===== src/rtl/cat_calc_sequencer.sv =====
// cat_calc_sequencer
//   Sits between the APB register/pixel memory and the neuron datapath.
//   In IDLE the APB write address and strobe pass straight through to the
//   pixel/weight memories. A rising edge on start takes over the shared
//   memory address, streams Num_Pixels read addresses, delays the
//   multiply-accumulate enable by the memory read latency, pulses
//   get_result and holds done until software drops start.
//
// Ports
//   clk, rst        single clock, synchronous active-high reset
//   start           level from control_reg[0]
//   apb_wr_en       APB write strobe
//   apb_addr        APB write address
//   mem_address     shared pixel/weight memory address
//   mem_en_write    pixel memory write enable (IDLE only)
//   mem_en_read     pixel/weight memory read enable
//   mac_clear       accumulator clear
//   mac_enable      accumulate current x/w pair
//   get_result      one-cycle pulse, accumulator final
//   busy            CLEAR, READ, DRAIN or RESULT
//   done            DONE state
//   start_ack       one-cycle pulse on an accepted start
//   write_dropped   one-cycle pulse, APB write lost while not IDLE
//
// state  | meaning
// IDLE   | APB owns the memory address, waiting for a start edge
// CLEAR  | clear the accumulator, reset read address
// READ   | issue read addresses 0..Num_Pixels-1
// DRAIN  | wait Mem_Latency cycles for the last data to be accumulated
// RESULT | accumulator final, pulse get_result
// DONE   | hold done until start is released
module cat_calc_sequencer #(
  parameter int Amba_Addr_Depth = 12,
  parameter int Num_Pixels      = 4096,
  parameter int Mem_Latency     = 1
) (
  input  logic                       clk,
  input  logic                       rst,
  input  logic                       start,
  input  logic                       apb_wr_en,
  input  logic [Amba_Addr_Depth-1:0] apb_addr,
  output logic [Amba_Addr_Depth-1:0] mem_address,
  output logic                       mem_en_write,
  output logic                       mem_en_read,
  output logic                       mac_clear,
  output logic                       mac_enable,
  output logic                       get_result,
  output logic                       busy,
  output logic                       done,
  output logic                       start_ack,
  output logic                       write_dropped
);

  localparam logic [Amba_Addr_Depth-1:0] LAST_ADDR  = Amba_Addr_Depth'(Num_Pixels - 1);
  localparam logic [Amba_Addr_Depth-1:0] ADDR_ONE   = Amba_Addr_Depth'(1);
  localparam logic [1:0]                 DRAIN_LOAD = 2'(Mem_Latency - 1);

  typedef enum logic [2:0] {
    IDLE   = 3'd0,
    CLEAR  = 3'd1,
    READ   = 3'd2,
    DRAIN  = 3'd3,
    RESULT = 3'd4,
    DONE   = 3'd5
  } state_t;

  state_t                       state, state_nxt;
  logic                         start_q;
  logic                         armed;
  logic                         abort_q;
  logic [Amba_Addr_Depth-1:0]   rd_addr;
  logic [Mem_Latency-1:0]       valid_pipe;
  logic [1:0]                   drain_cnt;
  logic                         accept;
  logic                         abort;

  assign mac_enable = valid_pipe[Mem_Latency-1];

  always_ff @(posedge clk) begin
    if (rst) begin
      state      <= IDLE;
      start_q    <= 1'b0;
      armed      <= 1'b0;
      abort_q    <= 1'b0;
      start_ack  <= 1'b0;
      rd_addr    <= '0;
      valid_pipe <= '0;
      drain_cnt  <= '0;
    end else begin
      state     <= state_nxt;
      start_q   <= start;
      // A start level still high across reset must go low before it can
      // trigger again, so acceptance waits until start has been seen low.
      armed     <= armed | ~start;
      abort_q   <= abort;
      start_ack <= accept;

      if (state == CLEAR || abort)
        rd_addr <= '0;
      else if (state == READ)
        rd_addr <= (rd_addr == LAST_ADDR) ? '0 : rd_addr + ADDR_ONE;

      if (abort) begin
        valid_pipe <= '0;
      end else begin
        valid_pipe[0] <= mem_en_read;
        for (int i = 1; i < Mem_Latency; i++)
          valid_pipe[i] <= valid_pipe[i-1];
      end

      if (state != DRAIN && state_nxt == DRAIN)
        drain_cnt <= DRAIN_LOAD;
      else if (state == DRAIN && drain_cnt != 2'd0)
        drain_cnt <= drain_cnt - 2'd1;
    end
  end

  always_comb begin
    state_nxt     = state;
    accept        = 1'b0;
    abort         = 1'b0;
    mem_en_read   = 1'b0;
    mac_clear     = abort_q;
    get_result    = 1'b0;
    busy          = 1'b0;
    done          = 1'b0;
    mem_en_write  = apb_wr_en & (state == IDLE);
    write_dropped = apb_wr_en & (state != IDLE);
    mem_address   = (state == IDLE) ? apb_addr : rd_addr;

    case (state)
      IDLE: begin
        if (start && !start_q && armed) begin
          accept    = 1'b1;
          state_nxt = CLEAR;
        end
      end
      CLEAR: begin
        busy      = 1'b1;
        mac_clear = 1'b1;
        if (!start) abort = 1'b1;
        else        state_nxt = READ;
      end
      READ: begin
        busy        = 1'b1;
        mem_en_read = 1'b1;
        if (!start)                    abort = 1'b1;
        else if (rd_addr == LAST_ADDR) state_nxt = DRAIN;
      end
      DRAIN: begin
        busy = 1'b1;
        if (!start)                 abort = 1'b1;
        else if (drain_cnt == 2'd0) state_nxt = RESULT;
      end
      RESULT: begin
        busy       = 1'b1;
        get_result = 1'b1;
        state_nxt  = DONE;
      end
      DONE: begin
        done = 1'b1;
        if (!start) state_nxt = IDLE;
      end
      default: state_nxt = IDLE;
    endcase

    if (abort) state_nxt = IDLE;
  end

endmodule

===== config.mk =====
export PLATFORM = ihp-sg13g2
export DESIGN_NAME = cat_calc_sequencer
export DESIGN_NICKNAME = d
export VERILOG_FILES = /design/src/rtl/cat_calc_sequencer.sv
export SDC_FILE = /design/constraint.sdc
export NUM_CORES = 1
export LEC_CHECK = 0
export ABC_AREA = 1
export BUFFER_PORTS_ARGS = -buffer_cell sg13g2_buf_2
export CORE_ASPECT_RATIO = 1.1
export CORE_UTILIZATION = 40
export DETAILED_ROUTE_END_ITERATION = 8
export SYNTH_ARGS = -nofsm -noshare
export SYNTH_HDL_FRONTEND = slang
export SYNTH_SLANG_ARGS = --single-unit

===== constraint.sdc =====
create_clock -name clk -period 1.2 [get_ports clk]
set_input_delay 0.06 -clock clk [delete_from_list [all_inputs] [get_ports clk]]
set_output_delay 0.06 -clock clk [all_outputs]
set_load 0.02 [all_outputs]

===== ihp-sg13g2_excerpts/config.mk =====
# Excerpt of ihp-sg13g2/config.mk
# The design's config.mk overrides what is set with ?=.
export DONT_USE_CELLS += \
sg13g2_lgcp_1 \
sg13g2_sighold \
sg13g2_slgcp_1 \
sg13g2_dfrbp_2
export IO_PLACER_V ?= Metal2
export IO_PLACER_H ?= Metal3
export MIN_ROUTING_LAYER    ?= Metal2
export MAX_ROUTING_LAYER    ?= Metal5

===== ihp-sg13g2_excerpts/tech.lef =====
# Excerpt of ihp-sg13g2/lef/sg13g2_tech.lef
LAYER Metal2
  TYPE ROUTING ;
  DIRECTION VERTICAL ;
  PITCH 0.48 ;
  WIDTH 0.20 ;
END Metal2
LAYER Metal3
  TYPE ROUTING ;
  DIRECTION HORIZONTAL ;
  PITCH 0.42 ;
  WIDTH 0.20 ;
END Metal3
LAYER Metal4
  TYPE ROUTING ;
  DIRECTION VERTICAL ;
  PITCH 0.48 ;
  WIDTH 0.20 ;
END Metal4
LAYER Metal5
  TYPE ROUTING ;
  DIRECTION HORIZONTAL ;
  PITCH 0.42 ;
  WIDTH 0.20 ;
END Metal5
# Excerpt of ihp-sg13g2/lef/sg13g2_stdcell.lef
SITE CoreSite
  CLASS CORE ;
  SIZE 0.48 BY 3.78 ;
END CoreSite

===== ihp-sg13g2_excerpts/setRC.tcl =====
# Excerpt of ihp-sg13g2/setRC.tcl
# kohm/um and pF/um, for estimates until the routed wires are extracted.
set_layer_rc -layer Metal2 -resistance 2.53519E-03 -capacitance 1.69121E-04
set_layer_rc -layer Metal3 -resistance 1.54329E-03 -capacitance 1.82832E-04
set_layer_rc -layer Metal4 -resistance 6.31424E-04 -capacitance 1.66454E-04
set_layer_rc -layer Metal5 -resistance 6.84051E-04 -capacitance 8.57431E-05
set_wire_rc -signal -resistance 2.07259E-03 -capacitance 1.73072E-04
set_wire_rc -clock -resistance 2.48603E-03 -capacitance 1.44812E-04

===== ihp-sg13g2_excerpts/cells.lib =====
/* Parts of the Liberty data used for synthesis and timing (excerpt, values as in the source). It
   holds, for a selection of cell families, the type with the most total area after synthesis. Some
   cells of the worst setup path after synthesis are included. Delay tables are given for some arcs
   of that path. The other tables are samples, cut to their first index points. Everything else is
   left out. */
/* ihp-sg13g2/lib/sg13g2_stdcell_typ_1p20V_25C.lib */
library (sg13g2_stdcell_typ_1p20V_25C) {
  delay_model : table_lookup;
  capacitive_load_unit (1,pf);
  leakage_power_unit : "1pW";
  time_unit : "1ns";
  voltage_unit : "1V";
  nom_temperature : 25;
  nom_voltage : 1.2;
  operating_conditions (sg13g2_stdcell_typ_1p20V_25C) {
    process : 1;
    temperature : 25;
    voltage : 1.2;
  }
  power_lut_template (POWER_7x7ds1) {
    variable_1 : input_transition_time;
    variable_2 : total_output_net_capacitance;
  }
  lu_table_template (TIMING_DELAY_7x7ds1) {
    variable_1 : input_net_transition;
    variable_2 : total_output_net_capacitance;
  }
  power_lut_template (passive_POWER_7x1ds1) {
    variable_1 : input_transition_time;
  }
  cell (sg13g2_a21oi_1) {
    area : 9.072;
    cell_leakage_power : 114.477;
    pin (Y) {
      direction : "output";
      function : "!((A1*A2)+B1)";
    }
    pin (A1) {
      direction : "input";
      capacitance : 0.00301392;
    }
    pin (A2) {
      direction : "input";
      capacitance : 0.00304949;
    }
    pin (B1) {
      direction : "input";
      capacitance : 0.00287829;
    }
  }
  cell (sg13g2_dfrbpq_1) {
    area : 48.9888;
    cell_leakage_power : 510.516;
    pin (Q) {
      direction : "output";
      function : "IQ";
    }
    pin (CLK) {
      direction : "input";
      capacitance : 0.00276968;
      internal_power () {
        rise_power (passive_POWER_7x1ds1) {
          index_1 ("0.0186, 0.0966");
          values ( \
            "0.0110468, 0.0106605" \
          );
        }
      }
    }
    pin (D) {
      direction : "input";
      capacitance : 0.00141962;
    }
    pin (RESET_B) {
      direction : "input";
      capacitance : 0.00508666;
    }
    ff (IQ,IQN) {
      clear : "RESET_B'";
      clocked_on : "CLK";
      next_state : "D";
    }
  }
  cell (sg13g2_inv_1) {
    area : 5.4432;
    cell_leakage_power : 63.0032;
    pin (Y) {
      direction : "output";
      function : "!(A)";
    }
    pin (A) {
      direction : "input";
      capacitance : 0.00286745;
    }
  }
  cell (sg13g2_inv_4) {
    area : 10.8864;
    pin (Y) {
      direction : "output";
      function : "!(A)";
      timing () {
        related_pin : "A";
        timing_sense : negative_unate;
        timing_type : combinational;
        cell_rise (TIMING_DELAY_7x7ds1) {
          index_1 ("0.0186, 0.0966, 0.174, 0.3294, 0.6408, 1.263, 2.5074");
          index_2 ("0.001, 0.0936, 0.156, 0.2592, 0.432, 0.72, 1.2");
          values ( \
            "0.01671, 0.0844096, 0.127816, 0.19952, 0.319393, 0.519524, 0.852236", \
            "0.031066, 0.126824, 0.17191, 0.243966, 0.363921, 0.563875, 0.897199", \
            "0.0379709, 0.16034, 0.210845, 0.285806, 0.406411, 0.6062, 0.939507", \
            "0.0459545, 0.212193, 0.275806, 0.363018, 0.491678, 0.694287, 1.02737", \
            "0.0547583, 0.287164, 0.373185, 0.487323, 0.642389, 0.864387, 1.20605", \
            "0.0626853, 0.384039, 0.507319, 0.662527, 0.868879, 1.14411, 1.53181", \
            "0.0663318, 0.503964, 0.678712, 0.903827, 1.19042, 1.56368, 2.05668" \
          );
        }
      }
    }
    pin (A) {
      direction : "input";
      capacitance : 0.0112211;
    }
  }
  cell (sg13g2_nand3_1) {
    area : 9.072;
    pin (Y) {
      direction : "output";
      function : "!(A*B*C)";
      timing () {
        related_pin : "A";
        timing_sense : negative_unate;
        timing_type : combinational;
        cell_fall (TIMING_DELAY_7x7ds1) {
          index_1 ("0.0186, 0.0966, 0.174, 0.3294, 0.6408, 1.263, 2.5074");
          index_2 ("0.001, 0.0234, 0.039, 0.0648, 0.108, 0.18, 0.3");
          values ( \
            "0.0439296, 0.180243, 0.273306, 0.426913, 0.684112, 1.11264, 1.82685", \
            "0.0694206, 0.217081, 0.310674, 0.464647, 0.722055, 1.15111, 1.86538", \
            "0.0856332, 0.252329, 0.347774, 0.502035, 0.759518, 1.18809, 1.90242", \
            "0.108146, 0.311207, 0.416124, 0.575859, 0.834069, 1.2623, 1.97746", \
            "0.140848, 0.401689, 0.527262, 0.708536, 0.98259, 1.41476, 2.12781", \
            "0.187646, 0.531913, 0.692326, 0.915855, 1.23504, 1.70455, 2.43509", \
            "0.254861, 0.712685, 0.926169, 1.21319, 1.61689, 2.17871, 2.99382" \
          );
        }
      }
    }
    pin (A) {
      direction : "input";
      capacitance : 0.00287977;
    }
    pin (B) {
      direction : "input";
      capacitance : 0.00300949;
    }
    pin (C) {
      direction : "input";
      capacitance : 0.00297917;
    }
  }
  cell (sg13g2_nor2_1) {
    area : 7.2576;
    cell_leakage_power : 82.9235;
    pin (Y) {
      direction : "output";
      function : "!(A+B)";
      internal_power () {
        related_pin : "B";
        rise_power (POWER_7x7ds1) {
          index_1 ("0.0186, 0.0966, 0.174");
          index_2 ("0.001, 0.0234");
          values ( \
            "0.00214703, 0.00254861", \
            "0.00206685, 0.00230515", \
            "0.00221496, 0.00228389" \
          );
        }
      }
    }
    pin (A) {
      direction : "input";
      capacitance : 0.00304068;
    }
    pin (B) {
      direction : "input";
      capacitance : 0.00291906;
    }
  }
  cell (sg13g2_nor3_2) {
    area : 16.3296;
    pin (Y) {
      direction : "output";
      function : "!(A+B+C)";
      timing () {
        related_pin : "C";
        timing_sense : negative_unate;
        timing_type : combinational;
        cell_rise (TIMING_DELAY_7x7ds1) {
          index_1 ("0.0186, 0.0966, 0.174, 0.3294, 0.6408, 1.263, 2.5074");
          index_2 ("0.001, 0.0468, 0.078, 0.1296, 0.216, 0.36, 0.6");
          values ( \
            "0.0462979, 0.253526, 0.390759, 0.617562, 0.997037, 1.62928, 2.68308", \
            "0.0695274, 0.282839, 0.420789, 0.648393, 1.02916, 1.66096, 2.71514", \
            "0.0837911, 0.313448, 0.451341, 0.678827, 1.05892, 1.69223, 2.74592", \
            "0.103388, 0.372808, 0.514885, 0.74282, 1.1224, 1.75539, 2.80949", \
            "0.131708, 0.469908, 0.631673, 0.872589, 1.25616, 1.88833, 2.94145", \
            "0.171893, 0.606864, 0.806901, 1.08925, 1.50625, 2.1514, 3.20189", \
            "0.229713, 0.794729, 1.05377, 1.40776, 1.91268, 2.63493, 3.73142" \
          );
        }
      }
    }
    pin (A) {
      direction : "input";
      capacitance : 0.00575969;
    }
    pin (B) {
      direction : "input";
      capacitance : 0.0057518;
    }
    pin (C) {
      direction : "input";
      capacitance : 0.00557185;
    }
  }
}

Cells and area after synthesis, for the excerpt's cell types
{"lib_cell": "dfrbpq_1", "count": 22, "area_um2": 1077.8}
{"lib_cell": "nor2_1", "count": 41, "area_um2": 297.6}
{"lib_cell": "a21oi_1", "count": 15, "area_um2": 136.1}
{"lib_cell": "inv_1", "count": 21, "area_um2": 114.3}
{"lib_cell": "nor3_2", "count": 2, "area_um2": 32.7}
{"lib_cell": "nand3_1", "count": 2, "area_um2": 18.1}
{"lib_cell": "inv_4", "count": 1, "area_um2": 10.9}
{"lib_cell": "other types (16)", "count": 52, "area_um2": 495.3}
{"lib_cell": "total", "count": 156, "area_um2": 2182.7}

Slew, load and delay along the worst setup path after synthesis
Ideal clock, no wire load.
{"block": "synth_path_start", "kind": "reg-to-reg", "launch_clock_arrival_ns": 0.0000}
{"lib_cell": "dfrbpq_1", "arc": "CLK to Q", "edges": "rise to fall", "in_slew_ns": 0.0000, "load_pF": 0.0231, "arc_delay_ns": 0.1993, "t_out_ns": 0.1993}
{"lib_cell": "inv_4", "arc": "A to Y", "edges": "fall to rise", "in_slew_ns": 0.0777, "load_pF": 0.0088, "arc_delay_ns": 0.0351, "t_out_ns": 0.2344}
{"lib_cell": "nand2_2", "arc": "A to Y", "edges": "rise to fall", "in_slew_ns": 0.0273, "load_pF": 0.0114, "arc_delay_ns": 0.0534, "t_out_ns": 0.2878}
{"lib_cell": "nor2_2", "arc": "B to Y", "edges": "fall to rise", "in_slew_ns": 0.0501, "load_pF": 0.0380, "arc_delay_ns": 0.1563, "t_out_ns": 0.4441}
{"lib_cell": "nand4_1", "arc": "D to Y", "edges": "rise to fall", "in_slew_ns": 0.1735, "load_pF": 0.0136, "arc_delay_ns": 0.2318, "t_out_ns": 0.6758}
{"lib_cell": "nor3_2", "arc": "C to Y", "edges": "fall to rise", "in_slew_ns": 0.1881, "load_pF": 0.0124, "arc_delay_ns": 0.1438, "t_out_ns": 0.8197}
{"lib_cell": "nand3_1", "arc": "A to Y", "edges": "rise to fall", "in_slew_ns": 0.1354, "load_pF": 0.0057, "arc_delay_ns": 0.1104, "t_out_ns": 0.9301}
{"lib_cell": "nand2_1", "arc": "A to Y", "edges": "fall to rise", "in_slew_ns": 0.0894, "load_pF": 0.0027, "arc_delay_ns": 0.0482, "t_out_ns": 0.9784}
{"lib_cell": "nor2b_2", "arc": "B_N to Y", "edges": "rise to rise", "in_slew_ns": 0.0364, "load_pF": 0.0014, "arc_delay_ns": 0.0884, "t_out_ns": 1.0668}
{"block": "synth_path_end", "arrival_ns": 1.0668, "required_ns": 1.0806, "slack_ns": 0.0138}

==> results.md <==
- Flip-flop and latch count after synthesis: 22
- CP Launch Type: flop
- Die width: 105 um
- Initial antenna violation count: 0
- CP Capture Type: flop
- Worst r2r path cells: 7
- Drc violations: 0
- Port Buf Inserts: 36
- Cts bufs inserted: 5
- Synth unique cells: 23
- Ant. Diodes: 0
- Final setup skew: 0.00355 ns
- Hold Path Stages: 2
- Period utilization: 0.959
- Row count: 20
- Syn Inst Count: 156
- CP Data Arrival Time: 1.23 ns
- Max-fanout violation count: 0
- Slew headroom: 0.900
- Antenna Nets Post-Route: 0
- Syn. warnings: 1
- Share of cells above drive strength 1: 0.254
- Post-CTS Hold Fix Bufs: 0
- Commonest non-fill, non-tap cell in the layout: buf_2
- Largest net degree at the start of global routing: 9
- Sequential share of the synthesized area: 0.494
- Critical path class: reg2reg
- Design area: 2960 sq um
- Status: complete, no violations
- Total Wirelength: 4740 um
- Core Area: 5300 sq um
- Post-synthesis cell area: 2180 sq um
- Leak: 156 nW
- Hold Vio Cnt, Final: 0
- Vias in the first global route: 1207
- Worst Tran Pin Value: 0.251 ns
- GP Congestion: 0.535
- Root buf cell: buf_4
- Peak supply drop: 2.82 mV
- CTS Buffer Depth: 2
- Die area: 11900 sq um
- Syn avg cell area: 14.0 sq um
- Setup slack, reg-to-reg: 0.05 ns
- Vias: 1202
- Cell Area, Placed: 2720 sq um
- Maximum clock rate: 869 MHz
- Gr usage total: 0.0554
- Drt via density: 4.93
- DR WL Metal4: 88 um
- Post-layout util: 0.560
- Tightest Hold Check Type: in2reg
- RSZ-0062 raised after global routing: true
- Initial core utilization: 0.412
- IO Pins: 37
- Crit path required time: 1.27 ns
- Final worst-path setup slack: 0.0487 ns
- Area grow syn2layout: 35.8%
- Skew-Pair Late Insertion Delay: 0.19 ns
- Power Dens Cells: 506 nW/um^2
- First-pass GRT wire length: 7180 um
- Grt total ovfl: 0
- Height of the die: 112 um
- Max FO, Critical Path: 4
- Hpwl dp: 3710 um
- Nets: 260
- Min Tclk post-route: 1.15 ns
- Hold_ws: 0.0245 ns
- Sink Count: 22
- 1st-pass router iterations: 4
- Pins Over Slew Limit: 0
- Metal2 wire length: 2590 um
- Number of setup violations in the final report: 0
- Most frequent cells in the layout: 40 x buf_2, 39 x nor2_1, 23 x inv_1, 22 x tiehi, 22 x buf_1
- Clk slew on worst S/H paths: 0.04 ns
- Cell Count Post-Placement: 221
- Metal3 Wirelength: 2070 um
- DR iter-0 viols: 57
- Max-cap violations: 0
- Routed wire per std cell: 19.4 um
- Post-Layout Cell Count: 244
- Place WS: 0.0665 ns
- Tap Cells: 0
- TritonCTS clock tree: built
- CTS HTree Levels: 2
==> synthesized netlist by cell type (all sizes together) <==
master | count | share of area
nand2b | 1 | 0.0042
o21ai | 2 | 0.0083
dfrbpq | 22 | 0.49
nand4 | 4 | 0.020
tiehi | 1 | 0.0033
nand2 | 14 | 0.048
xnor2 | 1 | 0.0067
a21oi | 15 | 0.062
nor2b | 2 | 0.010
nor3 | 16 | 0.073
nor2 | 42 | 0.14
nor4 | 3 | 0.015
or2 | 2 | 0.0083
inv | 22 | 0.057
mux2 | 3 | 0.025
and2 | 2 | 0.0083
buf | 2 | 0.0067
nand3 | 2 | 0.0083
==> state kept, by name, indices dropped and copies added, names as in the netlist <==
signal      cells
mac_enable      1
start_q         1
drain_cnt       2
state           3
armed           1
start_ack       1
rd_addr        12
abort_q         1
==> area by class of cell <==
class / count / area [sq um]
clock inverter: 2 / 10.9
multi-input combinational: 109 / 987
sequential: 22 / 1090
clock buffer: 5 / 72.6
fill: 318 / 2330
tie: 22 / 160
timing repair buffer: 62 / 523
inverter: 22 / 125
==> path summary, 6_finish.rpt <==
check        startpoint     endpoint
max          rd_addr[1]  rd_addr[11]
min reg2reg       armed        armed
max reg2reg  rd_addr[1]  rd_addr[11]
min               start        armed
==> critical path, cell delays in order, from the launching register on <==
cell and delay, ns:
dfrbpq_2 0.20, nand2_2 0.07, nor3_2 0.14, nand4_1 0.17
nor3_2 0.18, nand3_1 0.13, nand2_1 0.05, nor2b_2 0.09
==> repair_timing <==
| item | 4_1_cts | 5_1_grt |
|---|---|---|
| setup buffers | 0 | 16 |
| resized for setup | 4 | 10 |
| pin swaps | 0 | 7 |
| setup endpoints to repair | 10 | 21 |
==> layer usage <==
metal | global-route usage | vias to the layer above | part of all wire
Metal2 | 0.133 | 508 | 0.55
Metal4 | 0.00289 | 0 | 0.019
Metal3 | 0.0913 | 18 | 0.44
Metal5 | 0 | - | 0
Metal1 | - | 676 | -
==> cells by family (layout without fill, tap and decap cells) <==
family,Yosys count,in the layout,share of synthesized area
AND/OR/NAND/NOR,88,88,0.337
buffers and inverters,24,91,0.0640
flip-flops,22,22,0.494
AO/OA/AOI/OAI,17,17,0.0707
multiplexers,3,3,0.0249
other,1,22,0.00333
XOR/XNOR,1,1,0.00665
==> where the power goes <==
group	internal, mW	total, mW	switching [mW]
sequential	1.00	1.01	0.00356
combinational	0.0719	0.177	0.105
clock	0.158	0.319	0.161
total	1.23	1.50	0.270
==> through the flow <==
stage               TNS [ns]  total power [mW]
floorplan                  0              1.11
global placement           0              1.19
detailed placement         0              1.19
CTS                        0              1.51
global route          -0.180              1.56
finish                     0              1.50
No activity file was read; power rests on OpenSTA's default activity.
